Note: the PDK is modified. The flow below ran on ASAP7 with modified .lib files, in which the cells' delays, pin capacitances and power were randomly rescaled. The results are therefore not those of the original ASAP7. The other PDK files (.lef, .gds, wire RC) are unchanged.

## src/rtl/muldiv_pkg.sv

```systemverilog
// Shared types and helpers for the iterative multiply/divide unit.
package muldiv_pkg;

  typedef enum logic [2:0] {
    MD_MUL    = 3'b000,
    MD_MULH   = 3'b001,
    MD_MULHSU = 3'b010,
    MD_MULHU  = 3'b011,
    MD_DIV    = 3'b100,
    MD_DIVU   = 3'b101,
    MD_REM    = 3'b110,
    MD_REMU   = 3'b111
  } md_op_e;

  typedef enum logic [1:0] {
    IDLE = 2'b00,
    CALC = 2'b01,
    FIX  = 2'b10,
    DONE = 2'b11
  } md_state_e;

  localparam logic [6:0] FUNCT7_MULDIV = 7'b0000001;

  // rs1 is treated as two's complement for these ops
  function automatic logic op_a_signed(input md_op_e op);
    return op inside {MD_MULH, MD_MULHSU, MD_DIV, MD_REM};
  endfunction

  // rs2 is treated as two's complement for these ops
  function automatic logic op_b_signed(input md_op_e op);
    return op inside {MD_MULH, MD_DIV, MD_REM};
  endfunction

  function automatic logic op_is_div(input md_op_e op);
    return op inside {MD_DIV, MD_DIVU, MD_REM, MD_REMU};
  endfunction

endpackage

```

## src/rtl/muldiv_special_case.sv

```systemverilog
// Combinational detection of divide-by-zero and signed-overflow fast paths.
module muldiv_special_case
  import muldiv_pkg::*;
#(
  parameter int unsigned XLEN = 32
) (
  input  logic [2:0]      funct3_i,
  input  logic [XLEN-1:0] op_a_i,
  input  logic [XLEN-1:0] op_b_i,
  output logic            hit_c,
  output logic [XLEN-1:0] value_c
);

  localparam logic [XLEN-1:0] MIN_NEG = {1'b1, {(XLEN-1){1'b0}}};

  logic b_zero;
  logic ovf;

  assign b_zero = (op_b_i == '0);
  assign ovf    = (op_a_i == MIN_NEG) && (op_b_i == '1);

  // Fast-path hit and its architectural result
  always_comb begin
    hit_c   = 1'b0;
    value_c = '0;
    case (md_op_e'(funct3_i))
      MD_DIV: begin
        if (b_zero) begin
          hit_c   = 1'b1;
          value_c = '1;
        end else if (ovf) begin
          hit_c   = 1'b1;
          value_c = op_a_i;
        end
      end
      MD_DIVU: begin
        if (b_zero) begin
          hit_c   = 1'b1;
          value_c = '1;
        end
      end
      MD_REM: begin
        if (b_zero) begin
          hit_c   = 1'b1;
          value_c = op_a_i;
        end else if (ovf) begin
          hit_c   = 1'b1;
          value_c = '0;
        end
      end
      MD_REMU: begin
        if (b_zero) begin
          hit_c   = 1'b1;
          value_c = op_a_i;
        end
      end
      default: ;
    endcase
  end

endmodule

```

## src/rtl/muldiv_unit.sv

```systemverilog
// Iterative RV32M/RV64M multiply-divide unit: shift-add multiply, restoring divide.
module muldiv_unit
  import muldiv_pkg::*;
#(
  parameter int unsigned XLEN = 32
) (
  input  logic            clk,
  input  logic            reset,
  input  logic            flush,
  input  logic            start_valid,
  output logic            start_ready,
  input  logic [2:0]      funct3,
  input  logic [XLEN-1:0] op_a,
  input  logic [XLEN-1:0] op_b,
  output logic [XLEN-1:0] result,
  output logic            result_valid,
  input  logic            result_ready,
  output logic            busy
);

  localparam int unsigned CW = $clog2(XLEN) + 1;
  localparam int unsigned AW = 2 * XLEN;

  md_state_e       state_q, state_d;
  md_op_e          op_q, op_d;
  logic [CW-1:0]   cnt_q, cnt_d;
  logic            neg_a_q, neg_a_d, neg_b_q, neg_b_d;
  logic [XLEN-1:0] bmag_q, bmag_d;
  logic [AW-1:0]   acc_q, acc_d;
  logic [XLEN-1:0] rem_q, rem_d;
  logic [XLEN-1:0] result_q, result_d;
  logic            result_valid_q, result_valid_d;
  logic            start_ready_q, start_ready_d;
  logic            busy_q, busy_d;

  md_op_e          in_op;
  logic            in_neg_a, in_neg_b;
  logic [XLEN-1:0] in_mag_a, in_mag_b;
  logic            sc_hit;
  logic [XLEN-1:0] sc_value;
  logic            accept;
  logic [XLEN:0]   mul_sum;
  logic [XLEN:0]   div_shift, div_diff;
  logic [AW-1:0]   prod;
  logic [XLEN-1:0] quo, remv;

  muldiv_special_case #(.XLEN(XLEN)) u_special (
    .funct3_i (funct3),
    .op_a_i   (op_a),
    .op_b_i   (op_b),
    .hit_c    (sc_hit),
    .value_c  (sc_value)
  );

  assign in_op    = md_op_e'(funct3);
  assign in_neg_a = op_a_signed(in_op) && op_a[XLEN-1];
  assign in_neg_b = op_b_signed(in_op) && op_b[XLEN-1];
  assign in_mag_a = in_neg_a ? -op_a : op_a;
  assign in_mag_b = in_neg_b ? -op_b : op_b;
  assign accept   = start_valid && start_ready_q && !flush;

  // Multiply step: add multiplicand into the high half when the multiplier LSB is set
  assign mul_sum = {1'b0, acc_q[AW-1:XLEN]} + (acc_q[0] ? {1'b0, bmag_q} : '0);

  // Divide step: trial remainder is XLEN+1 bits; the restored remainder always fits XLEN
  assign div_shift = {rem_q, acc_q[XLEN-1]};
  assign div_diff  = div_shift - {1'b0, bmag_q};

  // Sign correction applied in FIX
  assign prod = (neg_a_q ^ neg_b_q) ? -acc_q : acc_q;
  assign quo  = (neg_a_q ^ neg_b_q) ? -acc_q[XLEN-1:0] : acc_q[XLEN-1:0];
  assign remv = neg_a_q ? -rem_q : rem_q;

  // Next-state and datapath control
  always_comb begin
    state_d  = state_q;
    op_d     = op_q;
    cnt_d    = cnt_q;
    neg_a_d  = neg_a_q;
    neg_b_d  = neg_b_q;
    bmag_d   = bmag_q;
    acc_d    = acc_q;
    rem_d    = rem_q;
    result_d = result_q;

    case (state_q)
      IDLE: begin
        if (accept) begin
          op_d    = in_op;
          neg_a_d = in_neg_a;
          neg_b_d = in_neg_b;
          bmag_d  = in_mag_b;
          acc_d   = {{XLEN{1'b0}}, in_mag_a};
          rem_d   = '0;
          cnt_d   = '0;
          if (sc_hit) begin
            result_d = sc_value;
            state_d  = DONE;
          end else begin
            state_d = CALC;
          end
        end
      end
      CALC: begin
        // XLEN iterations, then one settle cycle before sign fix-up
        if (cnt_q == CW'(XLEN)) begin
          state_d = FIX;
        end else begin
          cnt_d = cnt_q + CW'(1);
          if (op_is_div(op_q)) begin
            acc_d[XLEN-1:0] = {acc_q[XLEN-2:0], ~div_diff[XLEN]};
            rem_d = div_diff[XLEN] ? div_shift[XLEN-1:0] : div_diff[XLEN-1:0];
          end else begin
            acc_d = {mul_sum, acc_q[XLEN-1:1]};
          end
        end
      end
      FIX: begin
        case (op_q)
          MD_MUL:                       result_d = prod[XLEN-1:0];
          MD_MULH, MD_MULHSU, MD_MULHU: result_d = prod[AW-1:XLEN];
          MD_DIV, MD_DIVU:              result_d = quo;
          default:                      result_d = remv;
        endcase
        state_d = DONE;
      end
      DONE: begin
        if (result_ready) state_d = IDLE;
      end
      default: state_d = IDLE;
    endcase

    if (flush) state_d = IDLE;

    start_ready_d  = (state_d == IDLE);
    result_valid_d = (state_d == DONE);
    busy_d         = (state_d != IDLE);
  end

  // State and datapath registers
  always_ff @(posedge clk) begin
    if (reset) begin
      state_q        <= IDLE;
      op_q           <= MD_MUL;
      cnt_q          <= '0;
      neg_a_q        <= 1'b0;
      neg_b_q        <= 1'b0;
      bmag_q         <= '0;
      acc_q          <= '0;
      rem_q          <= '0;
      result_q       <= '0;
      result_valid_q <= 1'b0;
      start_ready_q  <= 1'b1;
      busy_q         <= 1'b0;
    end else begin
      state_q        <= state_d;
      op_q           <= op_d;
      cnt_q          <= cnt_d;
      neg_a_q        <= neg_a_d;
      neg_b_q        <= neg_b_d;
      bmag_q         <= bmag_d;
      acc_q          <= acc_d;
      rem_q          <= rem_d;
      result_q       <= result_d;
      result_valid_q <= result_valid_d;
      start_ready_q  <= start_ready_d;
      busy_q         <= busy_d;
    end
  end

  assign start_ready  = start_ready_q;
  assign result_valid = result_valid_q;
  assign result       = result_q;
  assign busy         = busy_q;

endmodule

```

## config.mk

```make
export PLATFORM = asap7
export DESIGN_NAME = muldiv_unit
export DESIGN_NICKNAME = d
export VERILOG_FILES = /design/src/rtl/muldiv_pkg.sv /design/src/rtl/muldiv_special_case.sv /design/src/rtl/muldiv_unit.sv
export SDC_FILE = /design/constraint.sdc
export NUM_CORES = 1
export LEC_CHECK = 0
export BC_NLDM_LIB_FILES = /design/modified/asap7sc7p5t_AO_RVT_FF_nldm_211120.lib /design/modified/asap7sc7p5t_INVBUF_RVT_FF_nldm_220122.lib /design/modified/asap7sc7p5t_OA_RVT_FF_nldm_211120.lib /design/modified/asap7sc7p5t_SIMPLE_RVT_FF_nldm_211120.lib /design/modified/asap7sc7p5t_SEQ_RVT_FF_nldm_220123.lib
export BUFFER_PORTS_ARGS = -buffer_cell BUFx2_ASAP7_75t_R
export CAP_MARGIN = 20
export CORE_MARGIN = 1.2
export CORE_UTILIZATION = 63
export CORNER = BC
export DETAILED_ROUTE_END_ITERATION = 10
export PLACE_DENSITY_LB_ADDON = 0.3
export SYNTH_ARGS = -nofsm -noshare
export SYNTH_HDL_FRONTEND = slang
export SYNTH_SLANG_ARGS = --single-unit
```

## constraint.sdc

```tcl
# times in ps, capacitances in fF
create_clock -name clk -period 595 [get_ports clk]
set_input_delay 119 -clock clk [delete_from_list [all_inputs] [get_ports clk]]
set_output_delay 119 -clock clk [all_outputs]
set_load 1 [all_outputs]
```

## asap7_excerpts/config.mk

```make
# From asap7/config.mk (excerpt)
# A value set with ?= is a default, which the design's own settings replace.
export DONT_USE_CELLS          = *x1p*_ASAP7* *xp*_ASAP7*
export DONT_USE_CELLS          += SDF* ICG*
export PLACE_DENSITY ?= 0.60
export MIN_ROUTING_LAYER       ?= M2
export MIN_CLK_ROUTING_LAYER   ?= M4
export MAX_ROUTING_LAYER       ?= M7
```

## asap7_excerpts/tech.lef

```lef
# From asap7/lef/asap7_tech_1x_201209.lef (excerpt)
LAYER M1
  TYPE ROUTING ;
  DIRECTION VERTICAL ;
  PITCH 0.036 ;
  WIDTH 0.018 ;
END M1
LAYER M2
  TYPE ROUTING ;
  DIRECTION HORIZONTAL ;
  WIDTH 0.018 ;
  PITCH 0.045 0.036 ;
END M2
LAYER M3
  TYPE ROUTING ;
  DIRECTION VERTICAL ;
  PITCH 0.036 ;
  WIDTH 0.018 ;
END M3
LAYER M4
  TYPE ROUTING ;
  DIRECTION HORIZONTAL ;
  PITCH 0.048 ;
  WIDTH 0.024 ;
END M4
LAYER M5
  TYPE ROUTING ;
  DIRECTION VERTICAL ;
  PITCH 0.048 ;
  WIDTH 0.024 ;
END M5
LAYER M6
  TYPE ROUTING ;
  DIRECTION HORIZONTAL ;
  PITCH 0.064 ;
  WIDTH 0.032 ;
END M6
LAYER M7
  TYPE ROUTING ;
  DIRECTION VERTICAL ;
  PITCH 0.064 ;
  WIDTH 0.032 ;
  TYPE ROUTING ;
  DIRECTION VERTICAL ;
END M7
# From asap7/lef/asap7sc7p5t_28_R_1x_220121a.lef (excerpt)
SITE asap7sc7p5t
  CLASS CORE ;
  SIZE 0.054 BY 0.270 ;
END asap7sc7p5t
```

## asap7_excerpts/setRC.tcl

```tcl
# From asap7/setRC.tcl (excerpt)
# Resistance in kohm and capacitance in fF, per um of wire. Final timing uses extracted values instead.
set_layer_rc -layer M2 -resistance 4.62311E-02 -capacitance 1.84542E-01
set_layer_rc -layer M3 -resistance 3.63251E-02 -capacitance 1.53955E-01
set_layer_rc -layer M4 -resistance 2.03083E-02 -capacitance 1.89434E-01
set_layer_rc -layer M5 -resistance 1.93005E-02 -capacitance 1.71593E-01
set_layer_rc -layer M6 -resistance 1.18619E-02 -capacitance 1.76146E-01
set_layer_rc -layer M7 -resistance 1.25311E-02 -capacitance 1.47030E-01
set_wire_rc -signal -resistance 3.23151E-02 -capacitance 1.73323E-01
set_wire_rc -clock -resistance 5.13971E-02 -capacitance 1.44549E-01
```

## asap7_excerpts/modified/cells.lib

```liberty
/* modified .lib (not the original values) */
/* Excerpt of the modified library that the flow read. It holds, for a selection of cell families,
   the type with the most total area after synthesis. It also covers part of the worst setup path
   after layout. Some of that path's arcs have their delay table, with only the index points near
   the path's slews and loads. Of an arc's conditions, only those that set its delay on the path are
   kept. The other tables are samples, cut to their first index points. Units and nominal
   conditions, the same in each file, are given once. Other cells, attributes and tables are
   omitted. */
/* /design/modified/asap7sc7p5t_AO_RVT_FF_nldm_211120.lib (modified) */
library (asap7sc7p5t_AO_RVT_FF_nldm_211120) {
  delay_model : table_lookup;
  capacitive_load_unit (1,ff);
  leakage_power_unit : "1pW";
  time_unit : "1ps";
  voltage_unit : "1V";
  input_threshold_pct_fall : 50;
  input_threshold_pct_rise : 50;
  nom_voltage : 0.77;
  output_threshold_pct_fall : 50;
  output_threshold_pct_rise : 50;
  slew_lower_threshold_pct_fall : 10;
  slew_lower_threshold_pct_rise : 10;
  slew_upper_threshold_pct_fall : 90;
  slew_upper_threshold_pct_rise : 90;
  lu_table_template (delay_template_7x7_x1) {
    variable_1 : input_net_transition;
    variable_2 : total_output_net_capacitance;
  }
  power_lut_template (power_template_7x7_x1) {
    variable_1 : input_transition_time;
    variable_2 : total_output_net_capacitance;
  }
  cell (AO21x1_ASAP7_75t_R) {
    area : 0.08748;
    leakage_power () {
      value : 99.2383;
    }
    pin (Y) {
      direction : output;
      function : "(A1 * A2) + (B)";
      max_capacitance : 46.08;
      timing () {
        related_pin : "A1";
        timing_sense : positive_unate;
        timing_type : combinational;
        cell_rise (delay_template_7x7_x1) {
          index_1 ("20, 40, 80");
          index_2 ("1.44, 2.88");
          values ( \
            "20.6763, 25.6831", \
            "23.1633, 28.2312", \
            "26.6333, 31.7787" \
          );
        }
      }
      internal_power () {
        related_pin : "B";
        when : "(!A1 * !A2)";
        rise_power (power_template_7x7_x1) {
          index_1 ("5, 10, 20");
          index_2 ("0.72, 1.44, 2.88");
          values ( \
            "0.115844, 0.121293, 0.12602", \
            "0.110281, 0.114766, 0.119658", \
            "0.107024, 0.111089, 0.116256" \
          );
        }
      }
    }
    pin (A1) {
      direction : input;
      capacitance : 0.700609;
    }
    pin (A2) {
      direction : input;
      capacitance : 0.716615;
    }
    pin (B) {
      direction : input;
      capacitance : 0.716943;
    }
  }
}
/* /design/modified/asap7sc7p5t_INVBUF_RVT_FF_nldm_220122.lib (modified) */
library (asap7sc7p5t_INVBUF_RVT_FF_nldm_211120) {
  lu_table_template (delay_template_7x7_x1) {
    variable_1 : input_net_transition;
    variable_2 : total_output_net_capacitance;
  }
  cell (BUFx2_ASAP7_75t_R) {
    area : 0.0729;
    leakage_power () {
      value : 82.6297;
    }
    pin (Y) {
      direction : output;
      function : "A";
      max_capacitance : 92.16;
    }
    pin (A) {
      direction : input;
      capacitance : 0.461634;
    }
  }
  cell (BUFx6f_ASAP7_75t_R) {
    area : 0.1458;
    pin (Y) {
      direction : output;
      function : "A";
      max_capacitance : 184.32;
      timing () {
        related_pin : "A";
        timing_sense : positive_unate;
        timing_type : combinational;
        cell_fall (delay_template_7x7_x1) {
          index_1 ("40, 80");
          index_2 ("11.52, 23.04, 46.08");
          values ( \
            "28.9856, 34.6332, 45.2361", \
            "36.461, 42.3061, 52.948" \
          );
        }
      }
    }
    pin (A) {
      direction : input;
      capacitance : 1.06653;
    }
  }
  cell (INVx1_ASAP7_75t_R) {
    area : 0.04374;
    leakage_power () {
      value : 39.7918;
    }
    pin (Y) {
      direction : output;
      function : "!A";
      max_capacitance : 46.08;
      timing () {
        related_pin : "A";
        timing_sense : negative_unate;
        timing_type : combinational;
        cell_rise (delay_template_7x7_x1) {
          index_1 ("5, 10");
          index_2 ("0.72, 1.44, 2.88");
          values ( \
            "3.96401, 5.47127, 8.42272", \
            "5.09206, 6.75476, 9.69291" \
          );
        }
      }
    }
    pin (A) {
      direction : input;
      capacitance : 0.574321;
    }
  }
}
/* /design/modified/asap7sc7p5t_OA_RVT_FF_nldm_211120.lib (modified) */
library (asap7sc7p5t_OA_RVT_FF_nldm_211120) {
  lu_table_template (delay_template_7x7_x1) {
    variable_1 : input_net_transition;
    variable_2 : total_output_net_capacitance;
  }
  cell (OA211x2_ASAP7_75t_R) {
    area : 0.11664;
    leakage_power () {
      value : 142.831;
    }
    pin (Y) {
      direction : output;
      function : "(A1 * B * C) + (A2 * B * C)";
      max_capacitance : 92.16;
      timing () {
        related_pin : "A1";
        timing_sense : positive_unate;
        timing_type : combinational;
        cell_fall (delay_template_7x7_x1) {
          index_1 ("40, 80, 160");
          index_2 ("1.44, 2.88");
          values ( \
            "43.2607, 47.3992", \
            "52.4616, 56.7776", \
            "66.4745, 71.0845" \
          );
        }
      }
    }
    pin (A1) {
      direction : input;
      capacitance : 0.481638;
    }
    pin (A2) {
      direction : input;
      capacitance : 0.507673;
    }
    pin (B) {
      direction : input;
      capacitance : 0.388945;
    }
    pin (C) {
      direction : input;
      capacitance : 0.398062;
    }
  }
}
/* /design/modified/asap7sc7p5t_SIMPLE_RVT_FF_nldm_211120.lib (modified) */
library (asap7sc7p5t_SIMPLE_RVT_FF_nldm_250407) {
  lu_table_template (delay_template_7x7) {
    variable_1 : input_net_transition;
    variable_2 : total_output_net_capacitance;
  }
  power_lut_template (power_template_7x7) {
    variable_1 : input_transition_time;
    variable_2 : total_output_net_capacitance;
  }
  cell (AND2x2_ASAP7_75t_R) {
    area : 0.08748;
    cell_leakage_power : 102.356;
    leakage_power () {
      value : 102.356;
    }
    pin (Y) {
      direction : output;
      function : "(A * B)";
      max_capacitance : 92.16;
    }
    pin (A) {
      direction : input;
      capacitance : 0.435456;
    }
    pin (B) {
      direction : input;
      capacitance : 0.444298;
    }
  }
  cell (AND3x1_ASAP7_75t_R) {
    area : 0.08748;
    pin (Y) {
      direction : output;
      function : "(A * B * C)";
      max_capacitance : 46.08;
      timing () {
        related_pin : "C";
        timing_sense : positive_unate;
        timing_type : combinational;
        cell_rise (delay_template_7x7) {
          index_1 ("10, 20");
          index_2 ("2.88, 5.76, 11.52");
          values ( \
            "29.8307, 39.4206, 57.7346", \
            "31.2938, 40.9015, 59.2118" \
          );
        }
      }
    }
    pin (A) {
      direction : input;
      capacitance : 0.503058;
    }
    pin (B) {
      direction : input;
      capacitance : 0.471584;
    }
    pin (C) {
      direction : input;
      capacitance : 0.496971;
    }
  }
  cell (MAJx2_ASAP7_75t_R) {
    area : 0.13122;
    cell_leakage_power : 172.098;
    leakage_power () {
      value : 172.098;
    }
    pin (Y) {
      direction : output;
      function : "(A * B) + (A * C) + (B * C)";
      max_capacitance : 92.16;
      timing () {
        related_pin : "C";
        timing_sense : positive_unate;
        timing_type : combinational;
        when : "(!A * B)";
        cell_fall (delay_template_7x7) {
          index_1 ("10, 20, 40, 80");
          index_2 ("1.44, 2.88");
          values ( \
            "17.9161, 20.1029", \
            "20.0166, 22.1988", \
            "23.405, 25.6453", \
            "28.2861, 30.6522" \
          );
        }
      }
    }
    pin (A) {
      direction : input;
      capacitance : 0.528071;
    }
    pin (B) {
      direction : input;
      capacitance : 1.00056;
    }
    pin (C) {
      direction : input;
      capacitance : 0.861648;
    }
  }
  cell (NAND2x1_ASAP7_75t_R) {
    area : 0.08748;
    cell_leakage_power : 89.0878;
    leakage_power () {
      value : 89.0878;
    }
    pin (Y) {
      direction : output;
      function : "(!A) + (!B)";
      max_capacitance : 46.08;
      timing () {
        related_pin : "A";
        timing_sense : negative_unate;
        timing_type : combinational;
        cell_rise (delay_template_7x7) {
          index_1 ("20, 40");
          index_2 ("2.88, 5.76, 11.52");
          values ( \
            "25.7067, 36.2391, 57.1258", \
            "34.0852, 45.8813, 66.7683" \
          );
        }
      }
    }
    pin (A) {
      direction : input;
      capacitance : 0.873974;
    }
    pin (B) {
      direction : input;
      capacitance : 0.875246;
    }
  }
  cell (NOR2x1_ASAP7_75t_R) {
    area : 0.08748;
    cell_leakage_power : 46.3316;
    leakage_power () {
      value : 46.3316;
    }
    pin (Y) {
      direction : output;
      function : "(!A * !B)";
      max_capacitance : 46.08;
      timing () {
        related_pin : "B";
        timing_sense : negative_unate;
        timing_type : combinational;
        cell_fall (delay_template_7x7) {
          index_1 ("80, 160");
          index_2 ("5.76, 11.52");
          values ( \
            "33.4633, 49.0121", \
            "43.5869, 64.1903" \
          );
        }
      }
    }
    pin (A) {
      direction : input;
      capacitance : 1.19838;
    }
    pin (B) {
      direction : input;
      capacitance : 1.21461;
    }
  }
  cell (OR3x1_ASAP7_75t_R) {
    area : 0.08748;
    cell_leakage_power : 85.9119;
    leakage_power () {
      value : 85.9119;
    }
    pin (Y) {
      direction : output;
      function : "(A) + (B) + (C)";
      max_capacitance : 46.08;
      timing () {
        related_pin : "A";
        timing_sense : positive_unate;
        timing_type : combinational;
        cell_rise (delay_template_7x7) {
          index_1 ("5, 10");
          index_2 ("0.72, 1.44");
          values ( \
            "10.4848, 12.6694", \
            "11.9618, 14.1492" \
          );
        }
      }
    }
    pin (A) {
      direction : input;
      capacitance : 0.562178;
    }
    pin (B) {
      direction : input;
      capacitance : 0.527341;
    }
    pin (C) {
      direction : input;
      capacitance : 0.55579;
    }
  }
  cell (XNOR2x2_ASAP7_75t_R) {
    area : 0.16038;
    cell_leakage_power : 233.091;
    leakage_power () {
      value : 233.091;
    }
    pin (Y) {
      direction : output;
      function : "(A * B) + (!A * !B)";
      max_capacitance : 92.16;
      timing () {
        related_pin : "A";
        timing_sense : non_unate;
        timing_type : combinational;
        cell_rise (delay_template_7x7) {
          index_1 ("5, 10, 20");
          index_2 ("1.44, 2.88");
          values ( \
            "25.2971, 28.0633", \
            "26.7067, 29.4795", \
            "29.1737, 31.943" \
          );
        }
      }
      internal_power () {
        related_pin : "B";
        rise_power (power_template_7x7) {
          index_1 ("5, 10, 20");
          index_2 ("1.44, 2.88, 5.76");
          values ( \
            "1.08907, 1.10626, 1.12084", \
            "1.07867, 1.09483, 1.1103", \
            "1.07236, 1.08884, 1.10446" \
          );
        }
      }
    }
    pin (A) {
      direction : input;
      capacitance : 0.995661;
    }
    pin (B) {
      direction : input;
      capacitance : 0.933193;
    }
  }
}
/* /design/modified/asap7sc7p5t_SEQ_RVT_FF_nldm_220123.lib (modified) */
library (asap7sc7p5t_SEQ_RVT_FF_nldm_220123) {
  lu_table_template (delay_template_7x7) {
    variable_1 : input_net_transition;
    variable_2 : total_output_net_capacitance;
  }
  power_lut_template (passive_power_template_7x1) {
    variable_1 : input_transition_time;
  }
  cell (DFFHQNx1_ASAP7_75t_R) {
    area : 0.2916;
    leakage_power () {
      value : 141.656;
    }
    pin (QN) {
      direction : output;
      function : "IQN";
      max_capacitance : 46.08;
      timing () {
        related_pin : "CLK";
        timing_sense : non_unate;
        timing_type : rising_edge;
        cell_rise (delay_template_7x7) {
          index_1 ("10, 20, 40");
          index_2 ("5.76, 11.52");
          values ( \
            "59.5944, 77.4824", \
            "62.4835, 80.3553", \
            "66.6374, 84.509" \
          );
        }
      }
    }
    pin (CLK) {
      direction : input;
      capacitance : 0.448929;
      internal_power () {
        when : "(!D * !QN)";
        fall_power (passive_power_template_7x1) {
          index_1 ("5, 10");
          values ( \
            "0.562052, 0.557515" \
          );
        }
      }
    }
    pin (D) {
      direction : input;
      capacitance : 0.534361;
    }
    ff (IQN,IQNN) {
      clocked_on : "CLK";
      next_state : "!D";
    }
  }
}
```

Results with the modified .lib:
### Yosys cells after proc, flatten, opt, wreduce, memory -nomap -nowiden

Cells that the tools add are included.
Widths: inputs -> output; s select.

* register bits: 176
* latch bits: 0
* RAM bits: 0
* ROM bits: 0
* input bits: 72
* output and inout port bits: 35
* logic and storage cells: 112
* memories kept: 0

* $add $sub $neg: 8
* multipliers: 0
* div/mod/pow operators: 0
* $lt $le $gt $ge: 0
* equality and inequality tests: 25
* shift operators: 0
* multiplexer cells: 38
* bitwise gates (word level): 2
* reduce and logical (&&, ||, !) cells: 26

Operators by type and width (count)
* $mux 32: 17
* $mux 64: 3
* $pmux 32 s3: 2
* $neg 32->32: 4
* $pmux 32 s2: 2
* $pmux 64 s2: 1
* $eq 32x32->1 const B: 2
* $neg 64->64: 1
* $add 32x32->33: 1
* $sub 33x32->33: 1
* $logic_not 32->1: 1
* $eq 3x3->1 const B: 8
* $mux 6: 2
* $pmux 6 s2: 1
* $mux 2: 5
* $ne 2x2->1 const B: 5
* $eq 3x2->1 const B: 3
* $pmux 2 s4: 1
* $reduce_and 4->1: 2
* $reduce_bool 4->1: 2
* $reduce_or 2->1: 4
* $add 6x1->6 const B: 1
* $eq 2x2->1 const B: 3
* $eq 3x1->1 const B: 2
* other kinds (15): 25

### Logic depth before layout (Yosys ltp)

* depth after elaboration: 10
* gate-level depth with buffers: 18
* gate-level depth less buffers: 13

### By module

From an unflattened synthesis, not the netlist that was laid out.

* cell total of the unflattened synthesis: 2327
* area, all modules: 273.827 um^2

Modules (own cells, without submodules)
* muldiv_unit: instances 1, cells an instance 2248, area each 265.793 um^2, sequential area each 51.322 um^2
* muldiv_special_case: instances 1, cells an instance 79, area each 8.034 um^2, sequential area each 0.000 um^2

### Least setup slack after synthesis

Ideal clock, no wire load.

* kind: register to register
* start point: register acc_q[0]
* end point: register acc_q[63]
* data arrival time: 519.7 ps
* slack: 58.3 ps
* cell stages (with the launch flop): 19
* buffers on the path: 6
* path through: DFFHQNx1 -> BUFx2 -> BUFx2 -> BUFx2 -> BUFx2 -> BUFx2 -> BUFx2 -> NOR2x1 -> FAx1 -> OA21x2 -> OA21x2 -> AO21x1 -> AO21x1 -> OA221x2 -> NOR2x1 -> AO21x1 -> AO32x1 -> AND3x1 -> OA211x2

* cells in the longest elaborated chain, start to end: 5

Ends and longest elaborated chain
* start, declared: line muldiv_unit.sv:29 `logic [AW-1:0] acc_q, acc_d;`
* start signal, assigned: line muldiv_unit.sv:149 `acc_q <= '0;`
* start signal, assigned: line muldiv_unit.sv:162 `acc_q <= acc_d;`
* $mux 32: line muldiv_unit.sv:63 `assign mul_sum = {1'b0, acc_q[AW-1:XLEN]} + (acc_q[0] ? {1'b0, bmag_q} : '0);`
* $add 32x32->33: line muldiv_unit.sv:63
* $mux 32: line muldiv_unit.sv:110 `if (op_is_div(op_q)) begin`
* $mux 64: line muldiv_unit.sv:106 `if (cnt_q == CW'(XLEN)) begin`
* $pmux 64 s2: line muldiv_unit.sv:86 `case (state_q)`

No other way between the ends. The select of a mux whose other input is x is not followed.
A chain may end at the register's enable or synchronous reset.

### Final worst setup path

* start point: register acc_q[31]
* end point: register rem_q[31]

* cells in the longest elaborated chain, start to end: 5

Ends and longest elaborated chain
* $sub 33x32->33: line muldiv_unit.sv:67 `assign div_diff = div_shift - {1'b0, bmag_q};`
* $mux 32: line muldiv_unit.sv:112 `rem_d = div_diff[XLEN] ? div_shift[XLEN-1:0] : div_diff[XLEN-1:0];`
* $mux 32: line muldiv_unit.sv:110
* $mux 32: line muldiv_unit.sv:106
* $pmux 32 s2: line muldiv_unit.sv:86
* end signal, assigned: line muldiv_unit.sv:163 `rem_q <= rem_d;`
* end, declared: line muldiv_unit.sv:30 `logic [XLEN-1:0] rem_q, rem_d;`

No other way between the ends. The select of a mux whose other input is x is not followed.

### Cells and area after synthesis, for the excerpt's cell types

Instances and area
* DFFHQNx1: count 176, area 51.322 um^2
* XNOR2x2: count 182, area 29.189 um^2
* AO21x1: count 239, area 20.908 um^2
* BUFx2: count 202, area 14.726 um^2
* AND2x2: count 159, area 13.909 um^2
* OA211x2: count 94, area 10.964 um^2
* OR3x1: count 123, area 10.760 um^2
* AND3x1: count 90, area 7.873 um^2
* NAND2x1: count 81, area 7.086 um^2
* NOR2x1: count 76, area 6.648 um^2
* INVx1: count 136, area 5.949 um^2
* MAJx2: count 37, area 4.855 um^2
* BUFx6f: count 4, area 0.583 um^2
* other types (38): count 642, area 79.607 um^2
* all cells: count 2241, area 264.379 um^2

### Cell delays on the worst setup path of the routed design

With extracted wires. A load is pins plus wire; the timer also models wire resistance, so a delay can differ from the table's value at that load.

* kind: register to register
* launch clock arrival: 73.8 ps

Arcs
* DFFHQNx1: pins CLK to QN, edge in and out rise to rise, input wire delay 0.0 ps, slew at the input 15.0 ps, fanout 11, output load 10.18 fF, arc delay 74.2 ps
* AND2x2: pins A to Y, edge in and out rise to rise, input wire delay 1.4 ps, slew at the input 78.7 ps, fanout 1, output load 1.63 fF, arc delay 28.2 ps
* FAx1: pins CI to CON, edge in and out rise to fall, input wire delay 0.1 ps, slew at the input 12.4 ps, fanout 2, output load 2.22 fF, arc delay 16.7 ps
* MAJx2: pins C to Y, edge in and out fall to fall, input wire delay 0.2 ps, slew at the input 35.5 ps, fanout 2, output load 1.56 fF, arc delay 22.8 ps
* OA21x2: pins A2 to Y, edge in and out fall to fall, input wire delay 0.2 ps, slew at the input 8.8 ps, fanout 2, output load 2.28 fF, arc delay 28.2 ps
* AO21x1: pins A1 to Y, edge in and out fall to fall, input wire delay 0.3 ps, slew at the input 15.1 ps, fanout 4, output load 4.04 fF, arc delay 31.4 ps
* NAND2x1: pins A to Y, edge in and out fall to rise, input wire delay 0.8 ps, slew at the input 29.5 ps, fanout 3, output load 3.63 fF, arc delay 32.4 ps
* AO21x1: pins A1 to Y, edge in and out rise to rise, input wire delay 0.5 ps, slew at the input 42.0 ps, fanout 2, output load 1.91 fF, arc delay 25.0 ps
* AND3x1: pins C to Y, edge in and out rise to rise, input wire delay 0.1 ps, slew at the input 18.8 ps, fanout 10, output load 10.56 fF, arc delay 55.0 ps
* NOR2x1: pins B to Y, edge in and out rise to fall, input wire delay 2.5 ps, slew at the input 83.6 ps, fanout 11, output load 11.26 fF, arc delay 47.7 ps
* BUFx6f: pins A to Y, edge in and out fall to fall, input wire delay 0.6 ps, slew at the input 69.0 ps, fanout 40, output load 38.60 fF, arc delay 37.5 ps
* OA211x2: pins A1 to Y, edge in and out fall to fall, input wire delay 17.5 ps, slew at the input 72.0 ps, fanout 1, output load 1.31 fF, arc delay 50.2 ps
* AOI211x1: pins B to Y, edge in and out fall to rise, input wire delay 0.1 ps, slew at the input 15.7 ps, fanout 1, output load 0.68 fF, arc delay 13.9 ps

* data arrival time: 561.2 ps
* data required time: 652.5 ps
* slack: 91.3 ps

Results with the modified .lib:
==> summary.md <==
| Metric | Value |
|---|---|
| Status | finished, final reports clean |
| Pleak | 235 nW |
| Pin count of the biggest net entering global routing | 62 |
| Fin nets | 2,236 |
| M3 WL post-DR | 3320 um |
| Grt ovf | 0 |
| Reg-to-reg slack, setup | 91 ps |
| Global Route Usage Sum | 15.5% |
| Critical Path Fanout Max | 40 |
| Die extent in y | 22.9 um |
| Vias after detailed routing | 21,600 |
| Post-synth top flop | DFFHQNx1 |
| Worst-case clock buffer depth | 2 |
| CP peak stage delay | 74 ps |
| Max IR drop VDD | 0.00189 V |
| Wl on M2 | 2360 um |
| Hold/Removal Path Class | reg -> reg |
| Drt wl/cell | 2.99 um |
| Synth top area share | 19.4% |
| Vias in the first global route | 18,700 |
| # Post-CTS Setup Buffers | 0 |
| TritonCTS buffer count | 17 |
| Initial Util | 64.0% |
| Slew Limit Headroom | 33.2% |
| Area Overhead vs Synth | 0.678% |
| CP endpoint kind | flop |
| Peak Freq | 1990 MHz |
| Root buffer cell | BUFx4 |
| Setup tns final | 0 ps |
| Sink Count | 176 |
| Min Tclk post-route | 504 ps |
| Synthesis-stage register bit count | 176 |
| Top Ports | 107 |
| Max layer used | M6 |
| Most used cell along the critical path | AO21x1 |
| Residual DRC | 0 |
| Ys Warns | 1 |
| Cell Area, Synth | 264 sq um |
| Routed wire length | 6960 um |
| Crit-path cells | AND2x2 -> FAx1 -> MAJx2 -> OA21x2 -> AO21x1 -> NAND2x1 -> AO21x1 -> AND3x1 -> NOR2x1 -> BUFx6f -> OA211x2 -> AOI211x1 |
| Area of the multi-input gates | 190 sq um |
| Worst Path Required | 653 ps |
| Syn_nets | 2,315 |
| Post-cts hold buffer count | 0 |
| Port Buffer Count | 106 |
| M4 WL | 1060 um |
| Max cap viols | 0 |
| Power per cell area | 4300 nW/um^2 |
| Placer Congestion | 0.646 |
| Seq. cell area | 51.3 sq um |
| Cells after Synth | 2,241 |
| Tot Pwr | 1.14 mW |
| Kind of critical path | reg -> reg |
| CTS tree | done |
| # diodes | 0 |
| Netlist cell types | 51 |
| Chip Width | 22.9 um |
| Filler cells | 2,245 |
| Vias per inst | 9.28 |
| Detail Placement HPWL | 5380 um |
| DIE AREA | 524 sq um |
| Fin. max-slew vios | 0 |
| CP max stage cell | DFFHQNx1 |
| Syn Area/Cell | 0.118 sq um |
| Area leader, netlist | DFFHQNx1 |
| Startpoint types | flop |
| CORE AREA | 413 sq um |
| Post-CTS resize count | 0 |
| Tcrit/Tclk final | 84.7% |
| Sequential fraction of the synthesis area | 19.4% |
| Least-Margin Pin Slew | 214 ps |
| Worst path arrival time | 561 ps |
| Reg clk slew, reported paths | 15 ps |
| # setup viols final | 0 |
| Synth area leaders | DFFHQNx1 (19%), XNOR2x2 (11%), AO21x1 (7.9%) |
| DRT antenna net count | 0 |
| Layout cell share with drive strength beyond 1 | 41.0% |
| RSZ-0062 raised after global routing | false |
| H-tree Lvls | 4 |
| Setup Skew | 5.28 ps |
| Hold Vio Cnt, Final | 0 |
| 1st-iter DRT viols | 648 |
| Fraction of registers with async set/reset | 0% |
| Clock Latency Late Sink | 74 ps |
| First-pass GRT wire length | 10,300 um |
| First drt pass iteration count | 6 |
| Row count | 75 |
final cells by class:
cell class                 count  share of cell area, %
sequential                   176                   19.3
clock buffer                  21                   1.41
multi-input combinational   1704                   71.4
inverter                     136                   2.23
tap                          150                   1.64
timing repair buffer         127                   3.77
clock inverter                10                  0.285
registers in the layout (all words and copies together), names as in the netlist:
signal        flops
result           32
busy              1
result_valid      1
cnt_q             6
state_q           2
op_q              3
neg_b_q           1
rem_q            32
start_ready       1
bmag_q           32
neg_a_q           1
acc_q            64
cell usage in the layout (no fill, tap or decap), types with 80 or more instances in the layout:
master / count
AO21x1: 239
XNOR2x2: 182
DFFHQNx1: 175
AND2x2: 159
INVx1: 136
OR3x1: 123
BUFx2: 108
OA21x2: 96
OA211x2: 94
AND3x1: 90
OAI21x1: 80
critical path, delay by kind of cell (launching register included):
| family | cells | cell delay, ps |
|---|---|---|
| fa+ha+maj | 2 | 39 |
| buf+inv | 1 | 38 |
| simple gates | 4 | 163 |
| flops | 1 | 74 |
| compound gates | 5 | 149 |
final timing paths:
check / cells after the start / start / end
worst max register to register: 12 / acc_q[31]$_SDFFE_PP0P_ / rem_q[31]$_SDFFE_PP0P_
worst min-delay path: 2 / cnt_q[2]$_SDFFE_PP0P_ / cnt_q[2]$_SDFFE_PP0P_
worst max-delay path: 12 / acc_q[31]$_SDFFE_PP0P_ / rem_q[31]$_SDFFE_PP0P_
worst min register to register: 2 / cnt_q[2]$_SDFFE_PP0P_ / cnt_q[2]$_SDFFE_PP0P_
stage by stage:
step           util (%)  instance area (sq um)  cells  worst slack, ps  hold slack (ps)
2_1_floorplan         -                    264   2241             58.3             47.8
5_1_grt            64.4                    266   2324             92.0             58.1
3_5_place_dp       63.2                    261   2292             64.6             55.2
3_3_place_gp       63.2                    261   2291             67.1             53.9
6_report           64.4                    266   2324             91.3             55.8
4_1_cts            64.3                    266   2323              110             55.8
logic make-up after synthesis:
| group | Yosys count | synth area share [%] |
|---|---|---|
| buf+inv | 361 | 8.77 |
| compound gates | 729 | 31.1 |
| simple gates | 694 | 24.0 |
| xor+xnor | 242 | 14.7 |
| fa+ha+maj | 39 | 1.99 |
| flops | 176 | 19.4 |
power by group:
group,switching [mW],internal (mW)
Combinational,0.216,0.211
Sequential,0.0390,0.359
Clock,0.161,0.157
synthesized netlist by cell type (16+ instances only):
cell type and number:
OR2x2 59, AO222x2 16, AO22x1 22, AND3x1 90, AND5x1 18, AND2x2 159, AOI21x1 35, XOR2x2 59
AO32x1 43, OAI21x1 80, DFFHQNx1 176, OA211x2 94, AND4x1 53, INVx1 136, AO221x1 36, OAI22x1 25
AO21x1 239, XNOR2x2 182, OA21x2 96, BUFx2 202, NAND2x1 81, MAJx2 37, NOR2x1 76, OR3x1 123
routing by layer:
layer  GRT usage [%]  vias up
M7                 0        -
M6                 0        0
M5              3.79        4
M4              5.49      186
M3              30.9     1880
M2              35.4    11700
M1                 -     7819
No activity file was read; power rests on OpenSTA's default activity.
